<file path="src/rtl/resp_serializer.sv">
// Response serializer: buffers cmd_dispatcher response packets in a small FIFO and
// streams each one to uart_tx as a 5-byte frame {SOF, opcode, addr, data, CHK}.

package cmd_pkg;
   typedef struct packed {
      logic [7:0] opcode;
      logic [7:0] addr;
      logic [7:0] data;
   } cmd_packet_t;
endpackage

module resp_serializer
   import cmd_pkg::*;
#(
   parameter int unsigned DEPTH    = 4,
   parameter logic [7:0]  SOF_BYTE = 8'hA5
) (
   input  logic        clk,
   input  logic        rst,
   input  logic        resp_wr_en,
   input  cmd_packet_t resp_wr_data,
   output logic        resp_full,
   output logic [7:0]  tx_data,
   output logic        tx_valid,
   input  logic        tx_ready,
   output logic        busy,
   output logic        overflow
);

   localparam int unsigned PW = $clog2(DEPTH);
   localparam int unsigned CW = PW + 1;

   localparam logic [0:0] IDLE = 1'b0;
   localparam logic [0:0] SEND = 1'b1;

   cmd_packet_t       mem_q [DEPTH];
   logic [PW-1:0]     wr_ptr_q, wr_ptr_d;
   logic [PW-1:0]     rd_ptr_q, rd_ptr_d;
   logic [CW-1:0]     count_q, count_d;
   logic              full_q, full_d;
   logic              overflow_q, overflow_d;
   logic [0:0]        state_q, state_d;
   logic [2:0]        byte_idx_q, byte_idx_d;
   cmd_packet_t       pkt_q, pkt_d;
   logic [7:0]        tx_data_q, tx_data_d;
   logic              tx_valid_q, tx_valid_d;

   logic              xfer;
   logic              last_xfer;
   logic              pop;
   logic              wr_acc;
   cmd_packet_t       head;

   function automatic logic [7:0] frame_byte(input cmd_packet_t p, input logic [2:0] idx);
      case (idx)
         3'd0:    frame_byte = SOF_BYTE;
         3'd1:    frame_byte = p.opcode;
         3'd2:    frame_byte = p.addr;
         3'd3:    frame_byte = p.data;
         default: frame_byte = p.opcode ^ p.addr ^ p.data;
      endcase
   endfunction

   assign head      = mem_q[rd_ptr_q];
   assign xfer      = tx_valid_q & tx_ready;
   assign last_xfer = xfer & (byte_idx_q == 3'd4);
   // A pop happens on entry from IDLE or chained onto the final byte of a frame.
   assign pop       = (count_q != '0) & ((state_q == IDLE) | last_xfer);
   // A same-edge pop frees a slot, so a full FIFO still accepts the write.
   assign wr_acc    = resp_wr_en & (~full_q | pop);

   always_comb begin
      wr_ptr_d   = wr_ptr_q;
      rd_ptr_d   = rd_ptr_q;
      overflow_d = overflow_q | (resp_wr_en & full_q & ~pop);
      if (wr_acc) wr_ptr_d = wr_ptr_q + PW'(1);
      if (pop)    rd_ptr_d = rd_ptr_q + PW'(1);
      count_d    = count_q + CW'(wr_acc) - CW'(pop);
      full_d     = (count_d == CW'(DEPTH));
   end

   always_comb begin
      state_d    = state_q;
      byte_idx_d = byte_idx_q;
      pkt_d      = pkt_q;
      tx_data_d  = tx_data_q;
      tx_valid_d = tx_valid_q;
      case (state_q)
         IDLE: begin
            if (pop) begin
               state_d    = SEND;
               byte_idx_d = 3'd0;
               pkt_d      = head;
               tx_valid_d = 1'b1;
               tx_data_d  = SOF_BYTE;
            end
         end
         default: begin
            if (xfer) begin
               if (byte_idx_q != 3'd4) begin
                  byte_idx_d = byte_idx_q + 3'd1;
                  tx_data_d  = frame_byte(pkt_q, byte_idx_q + 3'd1);
               end else if (pop) begin
                  byte_idx_d = 3'd0;
                  pkt_d      = head;
                  tx_data_d  = SOF_BYTE;
               end else begin
                  state_d    = IDLE;
                  tx_valid_d = 1'b0;
               end
            end
         end
      endcase
   end

   always_ff @(posedge clk) begin
      if (wr_acc) mem_q[wr_ptr_q] <= resp_wr_data;
   end

   always_ff @(posedge clk) begin
      if (rst) begin
         wr_ptr_q   <= '0;
         rd_ptr_q   <= '0;
         count_q    <= '0;
         full_q     <= 1'b0;
         overflow_q <= 1'b0;
         state_q    <= IDLE;
         byte_idx_q <= '0;
         pkt_q      <= '0;
         tx_data_q  <= 8'h00;
         tx_valid_q <= 1'b0;
      end else begin
         wr_ptr_q   <= wr_ptr_d;
         rd_ptr_q   <= rd_ptr_d;
         count_q    <= count_d;
         full_q     <= full_d;
         overflow_q <= overflow_d;
         state_q    <= state_d;
         byte_idx_q <= byte_idx_d;
         pkt_q      <= pkt_d;
         tx_data_q  <= tx_data_d;
         tx_valid_q <= tx_valid_d;
      end
   end

   assign resp_full = full_q;
   assign tx_data   = tx_data_q;
   assign tx_valid  = tx_valid_q;
   assign overflow  = overflow_q;
   assign busy      = (state_q == SEND) | (count_q != '0);

endmodule

</file>
<file path="config.mk">
export PLATFORM = asap7
export DESIGN_NAME = resp_serializer
export DESIGN_NICKNAME = d
export VERILOG_FILES = /design/src/rtl/resp_serializer.sv
export SDC_FILE = /design/constraint.sdc
export NUM_CORES = 1
export LEC_CHECK = 0
export BUFFER_PORTS_ARGS = -buffer_cell BUFx2_ASAP7_75t_R
export CORE_MARGIN = 1.2
export CORE_UTILIZATION = 50
export CORNER = TC
export CTS_CLUSTER_DIAMETER = 10
export CTS_CLUSTER_SIZE = 28
export DETAILED_ROUTE_END_ITERATION = 7
export PLACE_DENSITY = 0.7
export SETUP_SLACK_MARGIN = 20.0
export SLEW_MARGIN = 20
export SYNTH_ARGS = -nofsm -noshare
export SYNTH_HDL_FRONTEND = slang
export SYNTH_SLANG_ARGS = --single-unit
</file>
<file path="constraint.sdc">
# times in ps, capacitances in fF
create_clock -name clk -period 610 [get_ports clk]
set_input_delay 183 -clock clk [delete_from_list [all_inputs] [get_ports clk]]
set_output_delay 183 -clock clk [all_outputs]
set_load 5 [all_outputs]
</file>
[After elaboration in Yosys (flattened, before gate mapping)]
Memory sizes are Yosys's and may differ from the RTL's. A register that Yosys moved wholly into a read port is not among the register bits.
Cells that the tools add are included.
Storage, ports and cells
  bits in registers: 46
  memory bits (writable): 96
  output and inout bits: 12
  word-level logic and storage cells: 73
  memories kept: 1
Memory list
  mem_q: depth 4, width 24, read ports 1, clocked after memory_dff 1, write ports 1, line 36  | cmd_packet_t mem_q [DEPTH];
Operators by class
  $add $sub $neg: 5
  equal/unequal tests: 9
  muxes and demuxes: 26
  bitwise logic cells: 15
  reduce and logical (&&, ||, !) cells: 5
Operator list (number)
  $mux 24: 4
  $mux 8: 4
  $pmux 8 s4: 1
  $xor 8x8->8: 2
  $mux 3: 4
  $mux 1: 11
  $and 1x1->1: 6
  $eq 3x2->1 const B: 2
  $eq 3x3->1 const B: 2
  $add 2x1->2 const B: 2
  $mux 2: 2
  $ne 2x2->1 const B: 2
  $or 1x1->1: 4
  $reduce_and 4->1: 1
  $add 3x1->3: 1
  $add 3x1->3 const B: 1
  $eq 3x1->1 const B: 1
  $logic_not 3->1: 1
  $ne 3x3->1 const B: 1
  $not 1->1: 3
  $reduce_bool 3->1: 1
  $sub 3x1->3: 1
  $ne 2x1->1 const B: 1
  $reduce_and 2->1: 1
  $reduce_bool 2->1: 1

[Logic depth before layout (Yosys ltp)]
Gate-level depths: netlist (run 1).
  word-level depth: 9
  depth in mapped cells: 11
  mapped depth without buffers: 9

[Worst setup path after synthesis (run 1)]
OpenSTA, ideal clock, no wires.
  kind: in2reg
  start: in tx_ready
  end: reg full_q, in the netlist resp_full
  arrival: 424.7 ps
  data required time: 589.3 ps
  setup slack: 164.6 ps
  cell stages on the path: 10
  path buffers: 1
  path through: INVx1 > OA21x2 > OR4x1 > BUFx3 > AOI21x1 > FAx1 > XNOR2x2 > XNOR2x2 > AND2x2 > AND4x1
Between the ends
  longest elaborated chain between the ends: 9
RTL lines
  start: declaration: line 25  | input logic tx_ready,
  $and 1x1->1 *: line 65  | assign xfer = tx_valid_q & tx_ready;
  $and 1x1->1 *: line 66  | assign last_xfer = xfer & (byte_idx_q == 3'd4);
  $or 1x1->1 *: line 68  | assign pop = (count_q != '0) & ((state_q == IDLE) | last_xfer);
  $and 1x1->1 *: line 68
  $or 1x1->1: line 70  | assign wr_acc = resp_wr_en & (~full_q | pop);
  $and 1x1->1: line 70
  $add 3x1->3: line 78  | count_d = count_q + CW'(wr_acc) - CW'(pop);
  $sub 3x1->3 *: line 78
  $eq 3x3->1 *: line 79  | full_d = (count_d == CW'(DEPTH));
  end signal: assignment: line 136  | full_q <= full_d;
  end: declaration: line 40  | logic full_q, full_d;
Mark *: on every way between the ends. The rest lies on a longest branch, timed or not.
A chain may end at the register's enable or synchronous reset.

[Worst setup path in the final report (run 1)]
  start: reg count_q[1]
  end: out busy
Between the ends
  longest elaborated chain between the ends: 2
RTL lines
  start: declaration: line 39  | logic [CW-1:0] count_q, count_d;
  start signal: assignment: line 135  | count_q <= count_d;
  $reduce_bool 3->1: line 150  | assign busy = (state_q == SEND) | (count_q != '0);
  $or 1x1->1: line 150
  end: declaration: line 26  | output logic busy,
No other way between the ends.

==> impl_metrics.csv, run 1 <==
group,metric,value,unit
power,p_leak,97.91,nW
clock_network,root_buffer,"BUFx4",
placement,dp_slack,125.5,ps
sta,timing.setup.tns,0,ps
floorplanning,dieWidth,16.85,microns
sta,holdWs,59.99,ps
setup_path,critPathCaptureType,"primary output",
clock_network,cts_resized,0,
logic_synthesis,yosysTopAreaCell,"DFFHQNx1",
floorplanning,ioPinCount,40,
power,switching_share,30.67,%
sta,worst_pin_slew,206.8,ps
clock_network,cts-hold-fix-buffers,0,
setup_path,cp_cell_sequence,"AND3x1 > NAND2x1 > BUFx2",
cells_and_area,drive_gt1_share,29.68,%
placement,dp_cells,938,
sta,hold_viol_final,0,
cells_and_area,stdcell_count,970,
placement,dpl.hpwl,1296,microns
logic_synthesis,synth.most_common_cell,"DFFHQNx1",
power,irDropWorstVdd,3611,uV
setup_path,worst-path-buf-inv,1,
clock_network,cts_buffers,17,
power,p_comb_share,35.8,%
sta,setup_viol,0,
sta,slew_headroom,35.38,%
setup_path,required,427,ps
sta,timing.final.ws_setup,161.9,ps
floorplanning,core_area,201.7,sq um
floorplanning,initial_utilization,51.75,%
placement,io_buffer_count,39,
run_status,status,"complete, no violations",
global_route,grt_pass1_vias,6548,
detailed_routing,drc,0,
logic_synthesis,synth_top_cell_area_share,40.23,%
floorplanning,row_count,52,
power,p_per_area,12370,nW/um^2
global_route,grt_max_degree,55,
detailed_routing,viasPerCell,7.454,
logic_synthesis,ys_warn_count,1,
setup_path,cp_top_family,"simple AND/OR/NAND/NOR gates",
worst_hold_path,hold_class,"reg -> reg",
logic_synthesis,ys.flop_type,"DFFHQNx1",
floorplanning,die_y,16.85,microns
run,drv_cap,0,
cells_and_area,area_growth,6.733,%
power,internal-power,0.9550,mW
detailed_routing,routed_wl,2037,microns
global_route,grtUsageTotal,8.724,%
clock_network,cts.sinks,144,
power,netSwitchingPower,0.4224,mW
clock_network,htree_num_levels,4,
placement,gp_congestion,0.5570,
setup_path,cp_max_fo,8,
logic_synthesis,synthTopCellsByCount,"144 x DFFHQNx1, 139 x INVx1, 121 x AND3x1, 75 x OA211x2, 65 x NAND2x1",
setup_path,worstSetupStartpointType,"flop",
clock_network,clk_latency,84,ps
detailed_routing,wl_per_cell,2.100,microns
sta,skew,5.585,ps
logic_synthesis,yosys.cell_types.count,35,
clock_network,clkTransAtPathRegs,15,ps
setup_path,cpPeakStageDelay,73,ps
global_route,overflow,0,
power,p_seq_share,40.8,%
global_route,grt_first_pass_wirelength,3211,microns
logic_synthesis,syn_inst,849,
detailed_routing,num_vias,7230,
sta,timing.fmax,2232,MHz
power,clkPwrFrac,23.4,%
logic_synthesis,async_flop_share,0,%
setup_path,slowest_stage,"DFFHQNx1",
sta,fin_crit_sh,73.46,%
clock_network,cts_setup_buffers,0,
cells_and_area,antennaDiodeCount,0,
detailed_routing,ant_nets,0,
logic_synthesis,synth.avg_cell_area,0.1229,sq um
setup_path,arrival,265,ps
cells_and_area,fin_nets,882,
sta,drv_slew,0,
clock_network,cts_tree,"built",
power,total_power,1.377,mW
floorplanning,die-area,283.8,sq um
setup_path,worstSetupPathType,"reg -> out",
sta,rsz0062_at_grt,"no",
detailed_routing,drt-initial-drc-count,195,
clock_network,clockBufferDepth,2,
logic_synthesis,syn_nets,878,
logic_synthesis,syn-cell-area,104.4,sq um
logic_synthesis,ys_top_cells_by_area,"DFFHQNx1 40%, AND3x1 10%, OA211x2 8.4%",
logic_synthesis,ys_seq_area_share,40.23,%
detailed_routing,drtPass1Iterations,6,
sta,period_needed,448.1,ps
logic_synthesis,synth-seq-cells,144,
==> stage by stage <==
| step | util [%] | cell area [sq um] |
|---|---|---|
| 4_1_cts | 55.23 | 111.4 |
| 6_report | 55.23 | 111.4 |
| 2_1_floorplan | - | 104.4 |
| 3_5_place_dp | 52.07 | 105.0 |
| 3_3_place_gp | 52.07 | 105.0 |
| 5_1_grt | 55.23 | 111.4 |
==> cell families (layout without fill, tap and decap cells) <==
| logic type | count (synthesis) | after routing | share of synthesized area [%] |
|---|---|---|---|
| simple gates | 260 | 260 | 22.45 |
| xor+xnor | 10 | 10 | 1.537 |
| buf+inv | 203 | 220 | 11.72 |
| flops | 144 | 144 | 40.23 |
| compound gates | 231 | 231 | 23.86 |
| fa+ha+maj | 1 | 1 | 0.1956 |
==> metal layers <==
layer / GRT usage, % / up-vias / wire (microns)
M1: - / 2872 / -
M3: 17.95 / 377 / 1012
M7: 0 / - / 0
M2: 20.44 / 3944 / 832
M6: 0 / 0 / 0
M5: 1.703 / 0 / 33
M4: 2.126 / 37 / 159
==> state kept, by name, summed over array words and instances (netlist names), 2 cells and up, named ones only <==
signal      flops
byte_idx_q      3
count_q         3
mem_q          96
pkt_q          24
rd_ptr_q        2
tx_data         8
wr_ptr_q        2
==> layout make-up <==
type / count / area [sq um]
sequential: 144 / 42.02
multi-input combinational: 502 / 50.14
clock buffer: 30 / 6.197
fill: 1018 / 90.28
tap: 104 / 3.033
timing repair buffer: 47 / 3.601
clock inverter: 2 / 0.1750
inverter: 141 / 6.226
==> power groups by stage <==
stage / combinational [mW] / sequential [mW] / clock [mW]
after global placement: 0.484 / 0.570 / 0
after CTS: 0.493 / 0.562 / 0.324
final: 0.494 / 0.562 / 0.322
after detailed placement: 0.490 / 0.572 / 0
after global routing: 0.519 / 0.569 / 0.332
after floorplan: 0.467 / 0.556 / 0
==> layout by cell type (no fill, tap or decap), drive strengths merged <==
cell type,netlist,routed
AND2,12,12
AND3,122,122
AND4,3,3
AO21,114,114
AO22,4,4
AO221,1,1
AO31,2,2
AO32,5,5
AOI21,10,10
AOI211,1,1
AOI221,2,2
BUF,62,77
DFFHQN,144,144
FA,1,1
INV,141,143
NAND2,68,68
NAND3,3,3
NOR2,6,6
OA21,10,10
OA211,75,75
OAI21,7,7
OR3,40,40
OR4,6,6
XNOR2,10,10
==> path summary, 6_finish.rpt <==
check                              startpoint            to  slack [ps]  cells past startpoint
worst max register to register  byte_idx_q[1]  mem_q[1][10]         194                      6
worst min register to register    wr_ptr_q[1]   wr_ptr_q[1]          60                      1
worst max-delay path               count_q[1]          busy         162                      3
worst min-delay path              wr_ptr_q[1]   wr_ptr_q[1]          60                      1
(Power assumes the default switching activity.)
==> run 2: changes to the inputs <==
- clock period: 610 -> 450 ps (I/O delays scaled with it)
==> impl_metrics.csv, run 2 (synthesis gave the netlist of run 1 again) <==
group,metric,value,unit
sta,slew_headroom,51.37,%
detailed_routing,drtPass1Iterations,4,
setup_path,critPathCaptureType,"primary output",
clock_network,cts-hold-fix-buffers,0,
run_status,status,"complete, no violations",
clock_network,cts_setup_buffers,0,
cells_and_area,antennaDiodeCount,0,
detailed_routing,num_vias,7395,
sta,timing.fmax,2512,MHz
setup_path,cpPeakStageDelay,73,ps
sta,fin_crit_sh,88.45,%
cells_and_area,largest_reg_flops,96,
global_route,grt_first_pass_wirelength,3386,microns
power,irDropWorstVdd,3890,uV
clock_network,cts_buffers,17,
global_route,gr-usage-m3,19.12,%
clock_network,cts_resized,0,
global_route,overflow,0,
sta,timing.setup.tns,0,ps
sta,rsz0062_at_grt,"no",
cells_and_area,drive_gt1_share,30.40,%
global_route,m4_usage,1.947,%
sta,hold_viol_final,0,
clock_network,clk_latency,84,ps
clock_network,htree_num_levels,4,
detailed_routing,routed_wl,2124,microns
sta,drv_slew,0,
floorplanning,dieWidth,16.85,microns
placement,io_buffer_count,39,
floorplanning,die_y,16.85,microns
setup_path,slowest_stage,"DFFHQNx1",
cells_and_area,top_register,"mem_q",
clock_network,cts_tree,"built",
placement,gp_congestion,0.5597,
detailed_routing,drt-initial-drc-count,206,
cells_and_area,mostFrequentLayoutCell,"DFFHQNx1",
sta,setup_viol,0,
detailed_routing,ant_nets,0,
global_route,grtUsageTotal,9.239,%
global_route,m2_usage,21.42,%
detailed_routing,wl_per_cell,2.170,microns
cells_and_area,fin_util,55.22,%
setup_path,arrival,263,ps
cells_and_area,final_cell_mix,"143 x DFFHQNx1, 139 x INVx1, 121 x AND3x1, 75 x OA211x2, 65 x NAND2x1",
global_route,grt_pass1_vias,6928,
worst_hold_path,hold_class,"reg -> reg",
floorplanning,row_count,52,
global_route,grt_most_used_layer,"M2",
setup_path,required,315,ps
cells_and_area,fin_nets,891,
sta,holdWs,60.20,ps
floorplanning,core_area,201.7,sq um
setup_path,cp_max_fo,8,
floorplanning,die-area,283.8,sq um
clock_network,cts.sinks,144,
detailed_routing,drc,0,
placement,dpl.hpwl,1384,microns
clock_network,clkTransAtPathRegs,16,ps
power,p_leak,98.21,nW
global_route,grt_max_degree,65,
floorplanning,ioPinCount,40,
sta,skew,5.814,ps
placement,placed_cell_area,106.0,sq um
sta,period_needed,398.0,ps
setup_path,cp_cell_sequence,"AND3x1 > NAND2x1 > BUFx2",
setup_path,worstSetupPathType,"reg -> out",
detailed_routing,viasPerCell,7.554,
sta,worst_pin_slew,155.6,ps
power,p_per_area,16280,nW/um^2
clock_network,clockBufferDepth,2,
run,drv_cap,0,
setup_path,worstSetupStartpointType,"flop",
clock_network,root_buffer,"BUFx4",
power,total_power,1.813,mW
cells_and_area,fin_area,111.4,sq um
cells_and_area,area_growth,6.705,%
floorplanning,initial_utilization,51.75,%
run 2: layout make-up:
type,instances,area (sq um)
well taps,104,3.033
inverters,141,6.226
repair buffers,56,4.564
multi-input cells,502,50.14
fillers,1061,90.31
clock buffers,32,5.380
flip-flops and latches,144,42.02
run 2: layer usage:
layer  routed length [microns]  share of wire, %  vias up
M1                           -                 -     2891
M2                         821                39     4035
M3                        1075                51      424
M4                         189               8.9       45
M5                          38               1.8        0
M6                           0                 0        0
M7                           0                 0        -
run 2: where the power goes:
part / internal (mW) / switching (mW)
registers: 0.659 / 0.0984
clock network: 0.233 / 0.143
logic: 0.352 / 0.327
total: 1.24 / 0.569
run 2: path summary, 6_finish.rpt:
path | to | slack (ps) | start | cells past startpoint
min | wr_ptr_q[1] | 60 | wr_ptr_q[1] | 1
max | busy | 52 | count_q[1] | 3
min reg2reg | wr_ptr_q[1] | 60 | wr_ptr_q[1] | 1
max reg2reg | resp_full | 87 | state_q | 8
run 2: worst max-delay path, delay by kind of cell (launching register included):
| kind | cells | cell delay (ps) |
|---|---|---|
| buf+inv | 1 | 31 |
| flops | 1 | 73 |
| simple gates | 2 | 73 |
run 2: metrics by stage:
step | cells | setup WS (ps)
after floorplan | 849 | 52.59
after detailed placement | 947 | 12.79
after CTS | 979 | 50.32
final | 979 | 51.99
after global placement | 947 | 18.69
after global routing | 979 | 39.82
==> run 3: changes to the inputs <==
- CORE_UTILIZATION: 50 -> 61
- PLACE_DENSITY: 0.7 -> 0.82
==> impl_metrics.csv, run 3 (synthesis gave the netlist of run 1 again) <==
group,metric,value,unit
placement,io_buffer_count,39,
cells_and_area,fin_nets,891,
run_status,status,"complete, no violations",
sta,rsz0062_at_grt,"no",
global_route,grt_pass1_vias,6765,
detailed_routing,ant_nets,0,
global_route,m2_usage,23.44,%
cells_and_area,final_cell_mix,"143 x DFFHQNx1, 139 x INVx1, 121 x AND3x1, 75 x OA211x2, 65 x NAND2x1",
clock_network,cts.sinks,144,
cells_and_area,mostFrequentLayoutCell,"DFFHQNx1",
global_route,m4_usage,3.023,%
sta,skew,5.986,ps
detailed_routing,num_vias,7413,
power,p_seq_share,41.0,%
floorplanning,die-area,239.6,sq um
setup_path,worstSetupPathType,"reg -> out",
floorplanning,row_count,47,
run,drv_cap,0,
power,p_comb_share,37.0,%
setup_path,arrival,264,ps
placement,dpl.hpwl,1287,microns
power,p_leak,99.72,nW
floorplanning,die_y,15.48,microns
sta,setup_viol,0,
global_route,grt_first_pass_wirelength,3300,microns
clock_network,cts_tree,"built",
detailed_routing,routed_wl,2038,microns
cells_and_area,largest_reg_flops,96,
sta,worst_pin_slew,166.4,ps
power,netSwitchingPower,0.5748,mW
floorplanning,core_area,165.1,sq um
setup_path,slowest_stage,"DFFHQNx1",
cells_and_area,top_register,"mem_q",
detailed_routing,viasPerCell,7.650,
clock_network,cts_setup_buffers,0,
setup_path,worstSetupStartpointType,"flop",
clock_network,cts_resized,0,
power,p_per_area,16520,nW/um^2
clock_network,root_buffer,"BUFx4",
setup_path,required,315,ps
global_route,gr-usage-m3,21.92,%
global_route,overflow,0,
floorplanning,ioPinCount,40,
power,irDropWorstVdd,4225,uV
sta,timing.fmax,2508,MHz
cells_and_area,fin_area,111.7,sq um
setup_path,critPathCaptureType,"primary output",
cells_and_area,antennaDiodeCount,0,
sta,fin_crit_sh,88.62,%
power,clkPwrFrac,22.0,%
sta,hold_viol_final,0,
setup_path,worst-path-buf-inv,1,
cells_and_area,fin_util,67.66,%
global_route,grt_most_used_layer,"M2",
detailed_routing,drt-initial-drc-count,280,
placement,gp_congestion,0.5554,
cells_and_area,drive_gt1_share,30.40,%
power,switching_share,31.14,%
floorplanning,initial_utilization,63.19,%
sta,period_needed,398.8,ps
power,internal-power,1.271,mW
setup_path,cp_max_fo,8,
clock_network,clkTransAtPathRegs,15,ps
sta,slew_headroom,48.01,%
clock_network,cts_buffers,17,
global_route,grt_max_degree,60,
cells_and_area,area_growth,7.069,%
global_route,grtUsageTotal,10.52,%
clock_network,cts-hold-fix-buffers,0,
floorplanning,dieWidth,15.48,microns
clock_network,htree_num_levels,4,
sta,drv_slew,0,
detailed_routing,drc,0,
clock_network,clk_latency,85,ps
setup_path,cp_top_family,"simple AND/OR/NAND/NOR gates",
sta,timing.setup.tns,0,ps
detailed_routing,wl_per_cell,2.103,microns
worst_hold_path,hold_class,"reg -> reg",
setup_path,cpPeakStageDelay,72,ps
placement,placed_cell_area,105.9,sq um
setup_path,cp_cell_sequence,"AND3x1 > NAND2x1 > BUFx2",
detailed_routing,drtPass1Iterations,4,
clock_network,clockBufferDepth,2,
## run 3: per-stage QoR
step           total power [mW]  setup WS [ps]  hold slack [ps]  instances
4_1_cts                   1.844          50.61            61.14        969
3_3_place_gp              1.432          19.80            58.28        937
6_report                  1.846          51.22            61.77        969
5_1_grt                   1.901          40.67            64.58        969
2_1_floorplan             1.387          52.59            56.50        849
3_5_place_dp              1.445          15.02            60.83        937
## run 3: metal layers
layer | vias to the layer above | part of all wire, % | wire, microns
M7 | - | 0 | 0
M6 | 0 | 0 | 0
M5 | 0 | 2.3 | 47
M4 | 54 | 12 | 245
M3 | 497 | 51 | 1034
M2 | 3972 | 35 | 712
M1 | 2890 | - | -
## run 3: final cells by class
| cell class | instances | area, sq um |
|---|---|---|
| Sequential cell | 144 | 42.02 |
| Multi-Input combinational cell | 502 | 50.14 |
| Inverter | 141 | 6.226 |
| Tap cell | 94 | 2.741 |
| Clock inverter | 4 | 0.3208 |
| Clock buffer | 28 | 5.555 |
| Timing Repair Buffer | 56 | 4.739 |
| Fill cell | 828 | 53.41 |
## run 3: power groups by stage
stage               registers [mW]  logic (mW)  clock network, mW
finish                       0.757       0.683              0.406
global route                 0.765       0.716              0.420
CTS                          0.757       0.680              0.407
detailed placement           0.770       0.675                  0
global placement             0.767       0.665                  0
floorplan                    0.754       0.634                  0
## run 3: final timing paths
path	startpoint	to	slack (ps)	cells after the start
max	count_q[1]	busy	51	3
min	wr_ptr_q[1]	wr_ptr_q[1]	62	1
max reg2reg	state_q	resp_full	91	8
min reg2reg	wr_ptr_q[1]	wr_ptr_q[1]	62	1
